### config.mk
export PLATFORM = asap7
export DESIGN_NAME = kpn_fifo_reader
export DESIGN_NICKNAME = d
export VERILOG_FILES = /design/src/rtl/kpn_pkg.sv /design/src/rtl/kpn_skid_buffer.sv /design/src/rtl/kpn_fifo_reader.sv
export SDC_FILE = /design/constraint.sdc
export NUM_CORES = 1
export LEC_CHECK = 0
export BUFFER_PORTS_ARGS = -buffer_cell BUFx2_ASAP7_75t_R
export CORE_UTILIZATION = 48
export CORNER = BC
export DETAILED_ROUTE_END_ITERATION = 6
export HOLD_SLACK_MARGIN = 10.0
export PLACE_DENSITY = 0.77
export SYNTH_ARGS = -nofsm -noshare
export SYNTH_HDL_FRONTEND = slang
export SYNTH_HIERARCHICAL = 1
export SYNTH_MINIMUM_KEEP_SIZE = 0
export SYNTH_SLANG_ARGS = --single-unit
### constraint.sdc
# times in ps, capacitances in fF
create_clock -name clk -period 300 [get_ports clk]
set_clock_uncertainty 10 [all_clocks]
set_input_delay 15 -clock clk [delete_from_list [all_inputs] [get_ports clk]]
set_output_delay 15 -clock clk [all_outputs]
set_load 1 [all_outputs]
### src/rtl/kpn_pkg.sv
// Shared definitions for KPN channel blocks: default widths, token type and
// the occupancy encoding of the reader's two-entry buffer.
package kpn_pkg;

  localparam int KPN_BITS_NUMBER = 16;
  localparam int KPN_COUNT_BITS  = 16;

  typedef logic [KPN_BITS_NUMBER-1:0] kpn_token_t;

  typedef enum logic [1:0] {
    OCC_EMPTY = 2'd0,
    OCC_ONE   = 2'd1,
    OCC_FULL  = 2'd2
  } occ_state_t;

endpackage

### src/rtl/kpn_skid_buffer.sv
// Two-entry ordered token buffer. Entry e0 is always the head; a push lands
// behind whatever remains after a same-edge pop.
module kpn_skid_buffer
  import kpn_pkg::*;
#(
  parameter int W = KPN_BITS_NUMBER
) (
  input  logic         clk,
  input  logic         rst_n,
  input  logic         push,
  input  logic [W-1:0] push_data,
  input  logic         pop,
  output logic [W-1:0] head_data,
  output logic         head_valid,
  output occ_state_t   state_dbg
);

  occ_state_t   state;
  logic [W-1:0] e0;
  logic [W-1:0] e1;

  always_ff @(posedge clk or negedge rst_n) begin
    if (!rst_n) begin
      state <= OCC_EMPTY;
      e0    <= '0;
      e1    <= '0;
    end else begin
      case (state)
        OCC_EMPTY: begin
          if (push) begin
            e0    <= push_data;
            state <= OCC_ONE;
          end
        end
        OCC_ONE: begin
          // Capture and pop together: the new token replaces the head.
          if (push && pop) begin
            e0 <= push_data;
          end else if (push) begin
            e1    <= push_data;
            state <= OCC_FULL;
          end else if (pop) begin
            state <= OCC_EMPTY;
          end
        end
        OCC_FULL: begin
          if (pop) begin
            e0    <= e1;
            state <= OCC_ONE;
          end
        end
        default: state <= OCC_EMPTY;
      endcase
    end
  end

  assign head_data  = e0;
  assign head_valid = (state != OCC_EMPTY);
  assign state_dbg  = state;

  // The issue rule upstream guarantees a capture never meets a full buffer.
  a_no_push_when_full: assert property (@(posedge clk) disable iff (!rst_n)
    !(push && state == OCC_FULL));

endmodule

### src/rtl/kpn_fifo_reader.sv
// Kahn blocking-read port: issues channel FIFO reads, hides the one-cycle read
// latency in a two-entry buffer, and keeps token/stall profiling counters.
module kpn_fifo_reader
  import kpn_pkg::*;
#(
  parameter int BITS_NUMBER = KPN_BITS_NUMBER,
  parameter int COUNT_BITS  = KPN_COUNT_BITS
) (
  input  logic                   clk,
  input  logic                   rst_n,
  input  logic                   fifo_empty,
  input  logic [BITS_NUMBER-1:0] fifo_data,
  output logic                   fifo_rd,
  output logic [BITS_NUMBER-1:0] out_data,
  output logic                   out_valid,
  input  logic                   out_ready,
  output logic [COUNT_BITS-1:0]  tokens_read,
  output logic [COUNT_BITS-1:0]  stall_cycles
);

  // Handshake: a token transfers on every rising edge where out_valid and
  // out_ready are both 1; out_data/out_valid hold steady while out_ready is 0.
  logic       inflight;
  logic       pop;
  logic [2:0] level;
  occ_state_t occ_state;

  assign pop = out_valid & out_ready;

  // Tokens that will be held after this edge; a read is safe while below two.
  assign level   = {1'b0, occ_state} + {2'b00, inflight} - {2'b00, pop};
  assign fifo_rd = rst_n & ~fifo_empty & (level < 3'd2);

  kpn_skid_buffer #(
    .W (BITS_NUMBER)
  ) u_buf (
    .clk        (clk),
    .rst_n      (rst_n),
    .push       (inflight),
    .push_data  (fifo_data),
    .pop        (pop),
    .head_data  (out_data),
    .head_valid (out_valid),
    .state_dbg  (occ_state)
  );

  always_ff @(posedge clk or negedge rst_n) begin
    if (!rst_n) begin
      inflight     <= 1'b0;
      tokens_read  <= '0;
      stall_cycles <= '0;
    end else begin
      inflight <= fifo_rd;
      if (pop) begin
        tokens_read <= tokens_read + COUNT_BITS'(1);
      end
      if (out_ready && !out_valid && (stall_cycles != '1)) begin
        stall_cycles <= stall_cycles + COUNT_BITS'(1);
      end
    end
  end

endmodule

Word-level counts from Yosys, hierarchy flattened

Index checks and enable logic that the tools add are counted.

Add/subtract/negate cells: 4
Magnitude comparators: 1
Equality and inequality tests: 8
Mux-type cells: 10
Bitwise operators: 5
Reductions and logical operators: 10

Operators with widths:

| operator                                                   | number |
|---|---|
| two-way mux 16 bit                                         | 3 |
| one-hot mux 16 bit (3 select lines)                        | 1 |
| adder 16 x 1 -> 16 bit, second input constant              | 2 |
| != test 16 bit, second input constant                      | 1 |
| two-way mux 2 bit                                          | 5 |
| AND reduction 4 bit                                        | 2 |
| != test 2 bit, second input constant                       | 3 |
| one-hot mux 2 bit (3 select lines)                         | 1 |
| adder 2 x 1 -> 3 bit                                       | 1 |
| bitwise AND 1 bit                                          | 3 |
| logical AND 1 bit                                          | 3 |
| less-than comparator 3 x 2 -> 1 bit, second input constant | 1 |
| != test 3 bit, second input constant                       | 1 |
| AND reduction 3 bit                                        | 1 |
| nonzero test 3 bit                                         | 1 |
| subtractor 3 x 1 -> 3 bit                                  | 1 |
| equality test 2 x 1 -> 1 bit, second input constant        | 1 |
| equality test 2 bit, second input constant                 | 1 |
| zero test 2 bit                                            | 1 |
| != test 2 x 1 -> 1 bit, second input constant              | 1 |
| inverter 1 bit                                             | 2 |
| nonzero test 2 bit                                         | 1 |
| zero test 1 bit                                            | 1 |

Flip-flop bits (word level): 67
Input bits: 20
Output and inout bits: 50
Logic and storage cells: 44

Depth between registers and ports, before layout

Gate-level depths: netlist (run 1).

Depth after elaboration: 6
Mapped depth: 10
Gate-level depth less buffers: 6

Cells and area by module

Netlist (run 1), hierarchy kept.

Modules (own cells, without submodules):

| module          | times used | cells each | area each (um2) | sequential area each (um2) |
|---|---|---|---|---|
| kpn_skid_buffer | 1          | 194        | 30.020          | 12.889 |
| kpn_fifo_reader | 1          | 163        | 24.494          | 12.510 |

Worst setup path before layout (run 1)

No wires, ideal clock.

Path type: register -> register
Start point: register u_buf.state[0], in the netlist u_buf/state_dbg[0]
End point: register u_buf.e0[0], in the netlist u_buf/head_data[0]
Setup time: 14.7 ps
Arrival: 283.0 ps
Required time: 275.3 ps
Path slack: -7.8 ps
Cell stages (with the launch flop): 11
Path buffers: 4
Period minus slack after synthesis: 307.8 ps
Cells stage by stage: DFFASRHQNx1 BUFx2 BUFx2 NAND2x1 NAND2x1 INVx1 OA211x2 BUFx6f AOI21x1 BUFx6f OA31x2

Word-level cells in the longest chain between the ends: 5
Elaborated cells on any way between the ends: 12
Those cells by class: eq/ne: 5; mux: 1; bitwise: 1; reduce/logical: 5

Ends and longest elaborated chain:

| item                             | RTL line              | source |
|---|---|---|
| start: declaration               | kpn_skid_buffer.sv:18 | `occ_state_t state;` |
| start signal: assignment         | kpn_skid_buffer.sv:24 | `state <= OCC_EMPTY;` |
| start signal: assignment         | kpn_skid_buffer.sv:32 | `state <= OCC_ONE;` |
| start signal: assignment         | kpn_skid_buffer.sv:41 | `state <= OCC_FULL;` |
| nonzero test 2 bit *             | kpn_skid_buffer.sv:58 | `assign head_valid = (state != OCC_EMPTY);` |
| via out_valid                    | kpn_fifo_reader.sv:15 | `output logic out_valid,` |
| bitwise AND 1 bit *              | kpn_fifo_reader.sv:28 | `assign pop = out_valid & out_ready;` |
| via pop                          | kpn_fifo_reader.sv:24 | `logic pop;` |
| logical AND 1 bit                | kpn_skid_buffer.sv:37 | `if (push && pop) begin` |
| != test 2 x 1 -> 1 bit (no line) | --                    |  |
| AND reduction 4 bit (no line) *  | --                    |  |
| end signal: assignment           | kpn_skid_buffer.sv:31 | `e0 <= push_data;` |
| end signal: assignment           | kpn_skid_buffer.sv:38 | `e0 <= push_data;` |
| end: declaration                 | kpn_skid_buffer.sv:19 | `logic [W-1:0] e0;` |

The timed path passes the listed nets; every way through them passes the cells marked *.
A chain may end at the register's enable or synchronous reset.

Final worst setup path (run 1)

Start point: register u_buf.state[0], in the netlist u_buf/state_dbg[0]
End point: register u_buf.e0[15], in the netlist u_buf/head_data[15]

Word-level cells in the longest chain between the ends: 5
Elaborated cells on any way between the ends: 12
Those cells by class: eq/ne: 5; mux: 1; bitwise: 1; reduce/logical: 5

Ends and longest elaborated chain:

| item                             | RTL line |
|---|---|
| nonzero test 2 bit *             | kpn_skid_buffer.sv:58 |
| bitwise AND 1 bit *              | kpn_fifo_reader.sv:28 |
| via pop                          | kpn_fifo_reader.sv:24 |
| logical AND 1 bit                | kpn_skid_buffer.sv:37 |
| != test 2 x 1 -> 1 bit (no line) | -- |
| AND reduction 4 bit (no line) *  | -- |

Marks and branches as above.

==> results of run 1 <==
==> cell type report <==
cell class	instances	area, µm²	share of cell area [%]
clock buffers	13	1.371	1.943
multi-input cells	196	24.26	34.39
repair buffers	150	11.02	15.63
tie cells	67	2.931	4.155
well taps	78	2.274	3.224
flip-flops and latches	67	25.40	36.01
clock inverters	1	0.07290	0.1033
inverters	73	3.208	4.547
==> critical path, delay by kind of cell (launching register included) <==
kind,cells,cell delay [ps]
compound gates,2,106
buf+inv,1,23
flops,1,46
simple gates,3,87
==> through the flow <==
step	setup slack [ps]	util (%)	cell area (µm²)	hold slack, ps	instances
2_1_floorplan	1.607	-	57.42	-11.90	422
3_3_place_gp	21.34	57.09	63.63	25.97	556
3_5_place_dp	15.98	57.09	63.63	26.19	556
4_1_cts	13.15	63.29	70.54	10.82	645
5_1_grt	1.642	63.29	70.54	10.27	645
6_report	9.203	63.29	70.54	13.41	645
==> kinds of logic (layout without fill, tap and decap cells) <==
logic type | Yosys count | in the layout
AO/OA/AOI/OAI | 84 | 84
XOR/XNOR | 19 | 19
buffers and inverters | 92 | 237
flip-flops | 67 | 67
other | 2 | 67
AND/OR/NAND/NOR | 93 | 93
==> routing by layer <==
metal / vias up / global-route usage [%] / routed length, µm
M1: 1536 / - / -
M2: 2266 / 18.27 / 394
M3: 281 / 17.60 / 549
M4: 57 / 2.699 / 112
M5: 0 / 3.726 / 46
M6: 0 / 0 / 0
M7: - / 0 / 0
==> cells in the mapped netlist, drive strengths merged, types with 2 or more instances <==
| master | number |
|---|---|
| NAND2 | 7 |
| OA21 | 20 |
| NOR2 | 5 |
| AOI21 | 4 |
| AND2 | 9 |
| OAI21 | 5 |
| OA31 | 16 |
| OR2 | 4 |
| OR3 | 14 |
| AO21 | 21 |
| XNOR2 | 19 |
| TIEHI | 2 |
| AO211 | 16 |
| DFFASRHQN | 67 |
| INV | 73 |
| OR5 | 7 |
| AND3 | 32 |
| BUF | 19 |
| OR4 | 11 |
| NOR3 | 2 |
==> flip-flops by register name, indices dropped and copies added (netlist names) <==
register         cells
u_buf/e1            16
inflight             1
tokens_read         16
stall_cycles        16
u_buf/state_dbg      2
u_buf/head_data     16
==> report_power, final <==
group / internal, mW / switching (mW)
Clock: 0.105 / 0.115
Sequential: 0.501 / 0.0778
Combinational: 0.404 / 0.404
==> worst paths after layout <==
path / from / endpoint / cells after the start
worst max-delay path: u_buf/state_dbg[0] / u_buf/head_data[15] / 6
worst min-delay path: out_ready / tokens_read[0] / 5
worst max register to register: u_buf/state_dbg[0] / u_buf/head_data[15] / 6
worst min register to register: stall_cycles[15] / stall_cycles[15] / 1
max in group asynchronous: rst_n / stall_cycles[14] / 5
min in group asynchronous: rst_n / u_buf/head_data[4] / 5
==> flow_summary_export.csv, run 1 <==
group,metric,value,unit
cells_and_area,insertedDiodeCount,0,
floorplanning,row_count,39,
power_and_ir_drop,vdd_drop_max,8.270,mV
synth,synth_compound_area_share,22.76,%
floorplanning,fp.dieH,12.66,µm
sta,finalMaxSlewViolations,0,
synth,ys.warnings.count,33,
route,drt-total-wl,1102,µm
floorplanning,die_area,160.2,µm²
worst_setup_path,rrSetupSlack,9,ps
cells_and_area,fill_cells,592,
route,drt_iter0_drc,98,
cts,htreeDepth,3,
worst_setup_path,arrival,314,ps
synth,ys.flop_type,"DFFASRHQNx1",
sta,worstMarginPinSlew,119.0,ps
synth,synth_comb_area_leader,"compound AO/OA/AOI/OAI gates",
worst_hold_path,hold_class,"in2reg",
sta,setup_viol,0,
cells_and_area,nNetsFinal,584,
worst_setup_path,cpPeakStageDelay,64,ps
synth,synth-simple-area-share,15.99,%
worst_setup_path,worstSetupPathType,"reg2reg",
cts,clk_path_buf_depth,2,
cts,root_buffer,"BUFx2",
cells_and_area,syn_to_final_growth,29.39,%
power_and_ir_drop,p_leak,32.52,nW
synth,synth_cell_types,30,
synth,synth_top_area_share,46.59,%
synth,synth_seq_cells,67,
synth,ys_seq_area_share,46.59,%
worst_setup_path,cpMaxStageDelayCell,"AOI21x1",
worst_setup_path,start_kind,"flip-flop",
route,via_per_inst,6.419,
grt,track_usage,8.605,%
floorplanning,die_x,12.66,µm
grt,grt_pass1_wl,1823,µm
cts,clock-sinks,67,
cts,hold_buffers,75,
route,vias,4140,
grt,grt_overflow,0,
synth,async_flop_share,100.0,%
floorplanning,core_area,111.5,µm²
synth,synth-adder-area-share,0,%
floorplanning,ios,70,
sta,min_period,290.8,ps
grt,grt_max_degree,37,
synth,avgSynthCellArea,0.1527,µm²
synth,synthTopCellsByArea,"DFFASRHQNx1 47%, AO211x2 6.8%, OA31x2 6.4%, INVx1 5.8%, AND3x1 5.1%",
sta,rsz0062_at_grt,"no",
cts,postCtsSetupBuffers,0,
grt,grt_pass1_vias,4028,
synth,synthXorXnorAreaFrac,5.643,%
route,ant_nets,0,
sta,fmax,3439,MHz
power_and_ir_drop,p_total,1.606,mW
power_and_ir_drop,p_per_area,22770,mW/mm²
sta,fin_crit_sh,96.93,%
sta,setup_tns,0,ps
worst_setup_path,crit_chain,"NAND2x1, NAND2x2, INVx1, AND2x2, AOI21x1, OA31x2",
cells_and_area,final_common_cell,"BUFx2",
cts,cts_made_buffers,9,
synth,syn_area,54.52,µm²
worst_setup_path,critPathMaxFanout,17,
cts,clk_pin_slew,22,ps
worst_setup_path,required,323,ps
place,io_buffers,69,
sta,timing.slew.headroom,62.82,%
synth,synth_top_cell_by_area,"DFFASRHQNx1",
place,gp_congestion,0.5298,
flow_run,maxCapViolCount,0,
cells_and_area,final_cell_mix,"154 x BUFx2, 72 x INVx1, 67 x DFFASRHQNx1, 67 x TIEHIx1, 32 x AND3x1",
status,outcome,"completed",
place,dp_hpwl,726.1,µm
cts,cts_tree,"done",
route,wl_per_cell,1.709,µm
sta,hold_violations,0,
cells_and_area,layout-drive-gt1-share,44.27,%
route,drt_pre_antenna_iters,4,
floorplanning,initial_core_util,48.91,%
cts,cts_resized,0,
route,drc_errors,0,
synth,syn-instance-count,357,
cts,clk_latency,46,ps
worst_setup_path,crit_path_end_kind,"flip-flop",
Note: power is estimated with default switching activity, not from simulation.
==> inputs of run 2 (changes only) <==
SYNTH_HIERARCHICAL = not set   (was 1)
SYNTH_MINIMUM_KEEP_SIZE = not set   (was 0)
==> run 2 against run 1 <==
Synthesized area shrank 6.3%; critical path depth shrank 1; routed wire length shrank 7.7%; total power shrank 13%; non-clock buffer count shrank 4; sequential power grew 6.6%; combinational power shrank 34%.
==> flow_summary_export.csv, run 2 <==
group,metric,value,unit
status,outcome,"completed",
place,io_buffers,69,
power_and_ir_drop,p_int,930.7,µW
sta,min_period,267.8,ps
route,drt-total-wl,1017,µm
grt,track_usage,8.690,%
cells_and_area,multi_input_area,21.02,µm²
synth,syn-instance-count,358,
floorplanning,die_x,12.32,µm
place,gp_congestion,0.5364,
cells_and_area,nNetsFinal,583,
worst_hold_path,hold_class,"in2async",
power_and_ir_drop,pwr-share-seq,44.1,%
route,drt_iter0_drc,96,
synth,ys.flop_type,"DFFASRHQNx1",
worst_setup_path,cpPeakStageDelay,71,ps
worst_setup_path,crit_buf_inv,2,
cells_and_area,final_area,67.11,µm²
worst_setup_path,path_delay_family,"simple AND/OR/NAND/NOR gates",
sta,worstMarginPinSlew,134.9,ps
synth,ys.warnings.count,1,
sta,finalMaxSlewViolations,0,
route,wl_per_cell,1.587,µm
floorplanning,row_count,37,
floorplanning,die_area,151.7,µm²
sta,hold_violations,0,
floorplanning,core_area,102.5,µm²
synth,synth_top_area_share,49.71,%
synth,syn_area,51.09,µm²
worst_setup_path,start_kind,"flip-flop",
sta,setup_viol,0,
synth,ys_seq_area_share,49.71,%
route,via_per_inst,6.080,
cts,htreeDepth,3,
place,dpl_cell_area,60.19,µm²
power_and_ir_drop,p_comb_share,38.3,%
sta,setup_tns,0,ps
route,drc_errors,0,
route,vias,3897,
synth,synth_cell_types,27,
route,ant_nets,0,
route,drt_pre_antenna_iters,4,
sta,timing.slew.headroom,57.83,%
floorplanning,fp.dieH,12.32,µm
place,dp_hpwl,701.5,µm
sta,fin_crit_sh,89.27,%
cells_and_area,fill_cells,559,
place,dp_cells,554,
cells_and_area,seq_area,25.40,µm²
flow_run,maxCapViolCount,0,
synth,synthTopCellsByArea,"DFFASRHQNx1 50%, OR3x1 7.4%, INVx1 6.2%, XNOR2x2 5.7%, OAI21x1 4.6%",
floorplanning,initial_core_util,49.84,%
cts,cts_resized,0,
power_and_ir_drop,swShare,33.45,%
cts,postCtsSetupBuffers,0,
power_and_ir_drop,power.switching,467.7,µW
grt,grt_overflow,0,
worst_setup_path,cpMaxStageDelayCell,"DFFASRHQNx1",
floorplanning,ios,70,
cts,cts_made_buffers,9,
cells_and_area,final_cell_mix,"152 x BUFx2, 72 x INVx1, 67 x DFFASRHQNx1, 67 x TIEHIx1, 43 x OR3x1",
worst_setup_path,crit_path_end_kind,"flip-flop",
cts,clk_path_buf_depth,2,
synth,synth_top_cell_by_area,"DFFASRHQNx1",
cells_and_area,fin_cells,641,
cells_and_area,layout-drive-gt1-share,37.04,%
cts,hold_buffers,71,
worst_setup_path,arrival,289,ps
power_and_ir_drop,vdd_drop_max,7.045,mV
cts,root_buffer,"BUFx2",
sta,rsz0062_at_grt,"no",
power_and_ir_drop,p_per_area,20840,mW/mm²
worst_setup_path,critPathMaxFanout,18,
cts,clk_latency,46,ps
synth,synth_seq_cells,67,
worst_setup_path,worstSetupPathType,"reg2reg",
cells_and_area,final_common_cell,"BUFx2",
cells_and_area,syn_to_final_growth,31.36,%
synth,avgSynthCellArea,0.1427,µm²
synth,synth_commonest_cells,"72 x INVx1, 67 x DFFASRHQNx1, 43 x OR3x1",
cts,clock-sinks,67,
worst_setup_path,required,321,ps
sta,fmax,3734,MHz
grt,grt_pass1_vias,3814,
power_and_ir_drop,clock_power_share,17.6,%
power_and_ir_drop,p_leak,32.57,nW
cells_and_area,insertedDiodeCount,0,
cts,cts_tree,"done",
synth,async_flop_share,100.0,%
synth,synth.most_common_cell,"INVx1",
worst_setup_path,crit_chain,"INVx1, AND3x1, BUFx3, NOR2x1, OAI21x1",
grt,grt_pass1_wl,1721,µm
cts,clk_pin_slew,25,ps
grt,grt_max_degree,68,
run 2: worst paths after layout:
kind                                         start             endpoint  slack, ps  depth (start not counted)
worst min register to register     tokens_read[15]      tokens_read[15]         34                          2
max in group asynchronous                    rst_n       tokens_read[8]        230                          5
min in group clk                     fifo_data[11]         u_buf.e1[11]         18                          6
worst max-delay path            u_buf.state_dbg[1]  u_buf.head_data[13]         32                          5
worst max register to register  u_buf.state_dbg[1]  u_buf.head_data[13]         32                          5
worst min-delay path                         rst_n      stall_cycles[8]          9                          5
run 2: cells by family after synthesis:
logic type	after synthesis	share of synthesized area, %
compound gates	74	15.18
xor+xnor	22	7.021
buf+inv	90	9.047
flops	67	49.71
other cells	1	0.08562
simple gates	104	18.95
run 2: tightest hold or removal path, delay by kind of cell:
family	cells	cell delay, ps
buf+inv	5	76
run 2: layout make-up:
cell class                 instances  area share, %
clock buffer                      15          2.498
tie                               67          4.367
multi-input combinational        200          31.33
tap                               74          3.215
timing repair buffer             146          16.05
inverter                          72          4.693
sequential                        67          37.84
run 2: per-layer routing:
metal | wire length (µm) | share of wire [%] | track usage, % | up-vias
M6 | 0 | 0 | 0 | 0
M2 | 360 | 35 | 18.82 | 2102
M3 | 502 | 49 | 17.51 | 238
M1 | - | - | - | 1503
M7 | 0 | 0 | 0 | -
M4 | 107 | 11 | 2.698 | 52
M5 | 45 | 4.4 | 3.745 | 2
run 2: metrics by stage:
stage / hold WS, ps / total power [mW] / utilization [%] / setup slack (ps)
after floorplan: -11.90 / 0.9713 / - / 97.77
after detailed placement: 21.30 / 1.106 / 58.72 / 38.38
after CTS: 10.91 / 1.401 / 65.41 / 34.78
final: 8.894 / 1.398 / 65.48 / 32.20
after global routing: 14.54 / 1.451 / 65.48 / 22.52
after global placement: 21.24 / 1.098 / 58.72 / 42.62
run 2: power groups by stage:
stage	combinational (mW)	clock, mW	sequential [mW]
finish	0.536	0.246	0.617
global route	0.564	0.259	0.628
CTS	0.536	0.247	0.617
detailed placement	0.478	0	0.627
global placement	0.473	0	0.625
floorplan	0.375	0	0.596
==> inputs of run 3 (changes only) <==
RECOVER_POWER = 100   (was not set)
==> run 3 against run 2 <==
Design area fell by 0.28%; critical path depth did not move; die area did not move; largest cell class unchanged.
==> flow_summary_export.csv, run 3 (synthesis gave the netlist of run 2 again) <==
group,metric,value,unit
worst_setup_path,critPathMaxFanout,18,
cells_and_area,nNetsFinal,583,
cts,root_buffer,"BUFx2",
cells_and_area,layout-drive-gt1-share,37.04,%
cells_and_area,fill_cells,562,
floorplanning,die_x,12.32,µm
grt,grt_max_degree,68,
cells_and_area,fin_cells,641,
sta,hold_slack,18.43,ps
sta,fin_crit_sh,91.74,%
worst_setup_path,rrSetupSlack,25,ps
worst_setup_path,worstSetupPathType,"reg2reg",
worst_setup_path,required,321,ps
worst_setup_path,r2r_end,"u_buf.head_data[13]",
place,dp_cells,554,
worst_setup_path,arrival,296,ps
floorplanning,fp.dieH,12.32,µm
route,ant_nets,0,
cells_and_area,final_cell_mix,"157 x BUFx2, 72 x INVx1, 67 x DFFASRHQNx1, 67 x TIEHIx1, 43 x OR3x1",
grt,grt_overflow,0,
worst_setup_path,reg2reg_from,"u_buf.state_dbg[1]",
route,drt-total-wl,1016,µm
worst_setup_path,critPathLaunch,"u_buf.state_dbg[1]",
cts,clk_path_buf_depth,2,
route,wl_m2,360,µm
floorplanning,ios,70,
floorplanning,initial_core_util,49.84,%
sta,min_period,275.2,ps
route,via_per_inst,6.051,
grt,track_usage,8.690,%
grt,grt_pass1_vias,3814,
cts,clock-sinks,67,
floorplanning,die_area,151.7,µm²
sta,timing.slew.headroom,28.10,%
sta,finalMaxSlewViolations,0,
cts,cts_tree,"done",
cts,htreeDepth,3,
floorplanning,core_area,102.5,µm²
route,route.m4.wl,107,µm
cts,clk_pin_slew,23,ps
sta,rsz0062_at_grt,"no",
power_and_ir_drop,p_per_area,20870,mW/mm²
cells_and_area,syn_to_final_growth,30.99,%
route,drc_errors,0,
sta,fmax,3634,MHz
cts,clk_latency,46,ps
cts,cts_made_buffers,9,
worst_setup_path,rr_worst_depth,5,
cells_and_area,final_common_cell,"BUFx2",
place,dp_hpwl,701.5,µm
place,dpl_cell_area,60.19,µm²
worst_setup_path,start_kind,"flip-flop",
route,drt_iter0_drc,96,
sta,hold_violations,0,
cells_and_area,final_area,66.92,µm²
cells_and_area,insertedDiodeCount,0,
sta,setup_tns,0,ps
route,drt_pre_antenna_iters,4,
route,vias,3879,
cells_and_area,utilization,65.29,%
worst_hold_path,hold_class,"in2reg",
route,wl_m3,502,µm
power_and_ir_drop,p_leak,32.23,nW
flow_run,maxCapViolCount,0,
status,outcome,"completed",
route,wl_per_cell,1.585,µm
power_and_ir_drop,vdd_drop_max,7.046,mV
sta,setup_viol,0,
worst_setup_path,crit_end,"u_buf.head_data[13]",
worst_setup_path,crit_path_end_kind,"flip-flop",
sta,worstMarginPinSlew,230.1,ps
floorplanning,row_count,37,
place,io_buffers,69,
grt,grt_pass1_wl,1721,µm
place,gp_congestion,0.5364,
run 3: changes by cell type in the layout (fill, tap and decap cells not counted):
cell    before  now
BUFx2      152  157
BUFx3        4    0
AND2x2       5    6
AND2x4       1    0
BUFx6f       1    0
run 3: per-layer routing:
metal  part of all wire (%)  up-vias  GRT usage (%)
M5                      4.4        2          3.745
M7                        0        -              0
M1                        -     1503              -
M3                       49      234          17.51
M6                        0        0              0
M4                       11       52          2.698
M2                       35     2088          18.82
run 3: per-stage QoR:
| stage | setup WS (ps) | power [mW] |
|---|---|---|
| after floorplan | 97.77 | 0.9713 |
| after global placement | 42.62 | 1.098 |
| after detailed placement | 38.38 | 1.106 |
| after CTS | 34.78 | 1.401 |
| after global routing | 13.98 | 1.449 |
| final | 24.79 | 1.397 |
run 3: worst min path at each step:
stage	startpoint	end	slack, ps	cells after the start
2_1_floorplan	rst_n	inflight	-12	0
3_3_place_gp	fifo_data[3]	u_buf.e1[3]	21	2
3_5_place_dp	fifo_data[3]	u_buf.e1[3]	21	2
4_1_cts	fifo_data[8]	u_buf.e1[8]	11	4
5_1_grt	fifo_data[9]	u_buf.e1[9]	16	6
6_report	fifo_data[11]	u_buf.e1[11]	18	6
run 3: worst max-delay path, stage by stage (launching register included):
cell,delay [ps]
DFFASRHQNx1,69
INVx1,31
AND3x1,23
BUFx2,31
NOR2x1,67
OAI21x1,24
run 3: timing repair:
item                                   in CTS  in global routing
endpoints found under the hold margin     104                  1
hold buffers                               71                  1
setup endpoints to repair                   0                  0
resized for setup                           0                  0
setup buffers                               0                  0
run 3: layout make-up:
class	count	area, µm²	area share [%]
flip-flops and latches	67	25.40	37.95
inverters	72	3.149	4.706
tie cells	67	2.931	4.379
repair buffers	146	10.64	15.90
clock buffers	15	1.677	2.505
multi-input cells	200	20.97	31.33
well taps	74	2.158	3.224
run 3: power breakdown:
part / total (mW) / internal, mW / switching [mW]
Clock: 0.246 / 0.130 / 0.116
Sequential: 0.617 / 0.490 / 0.127
Combinational: 0.534 / 0.309 / 0.224
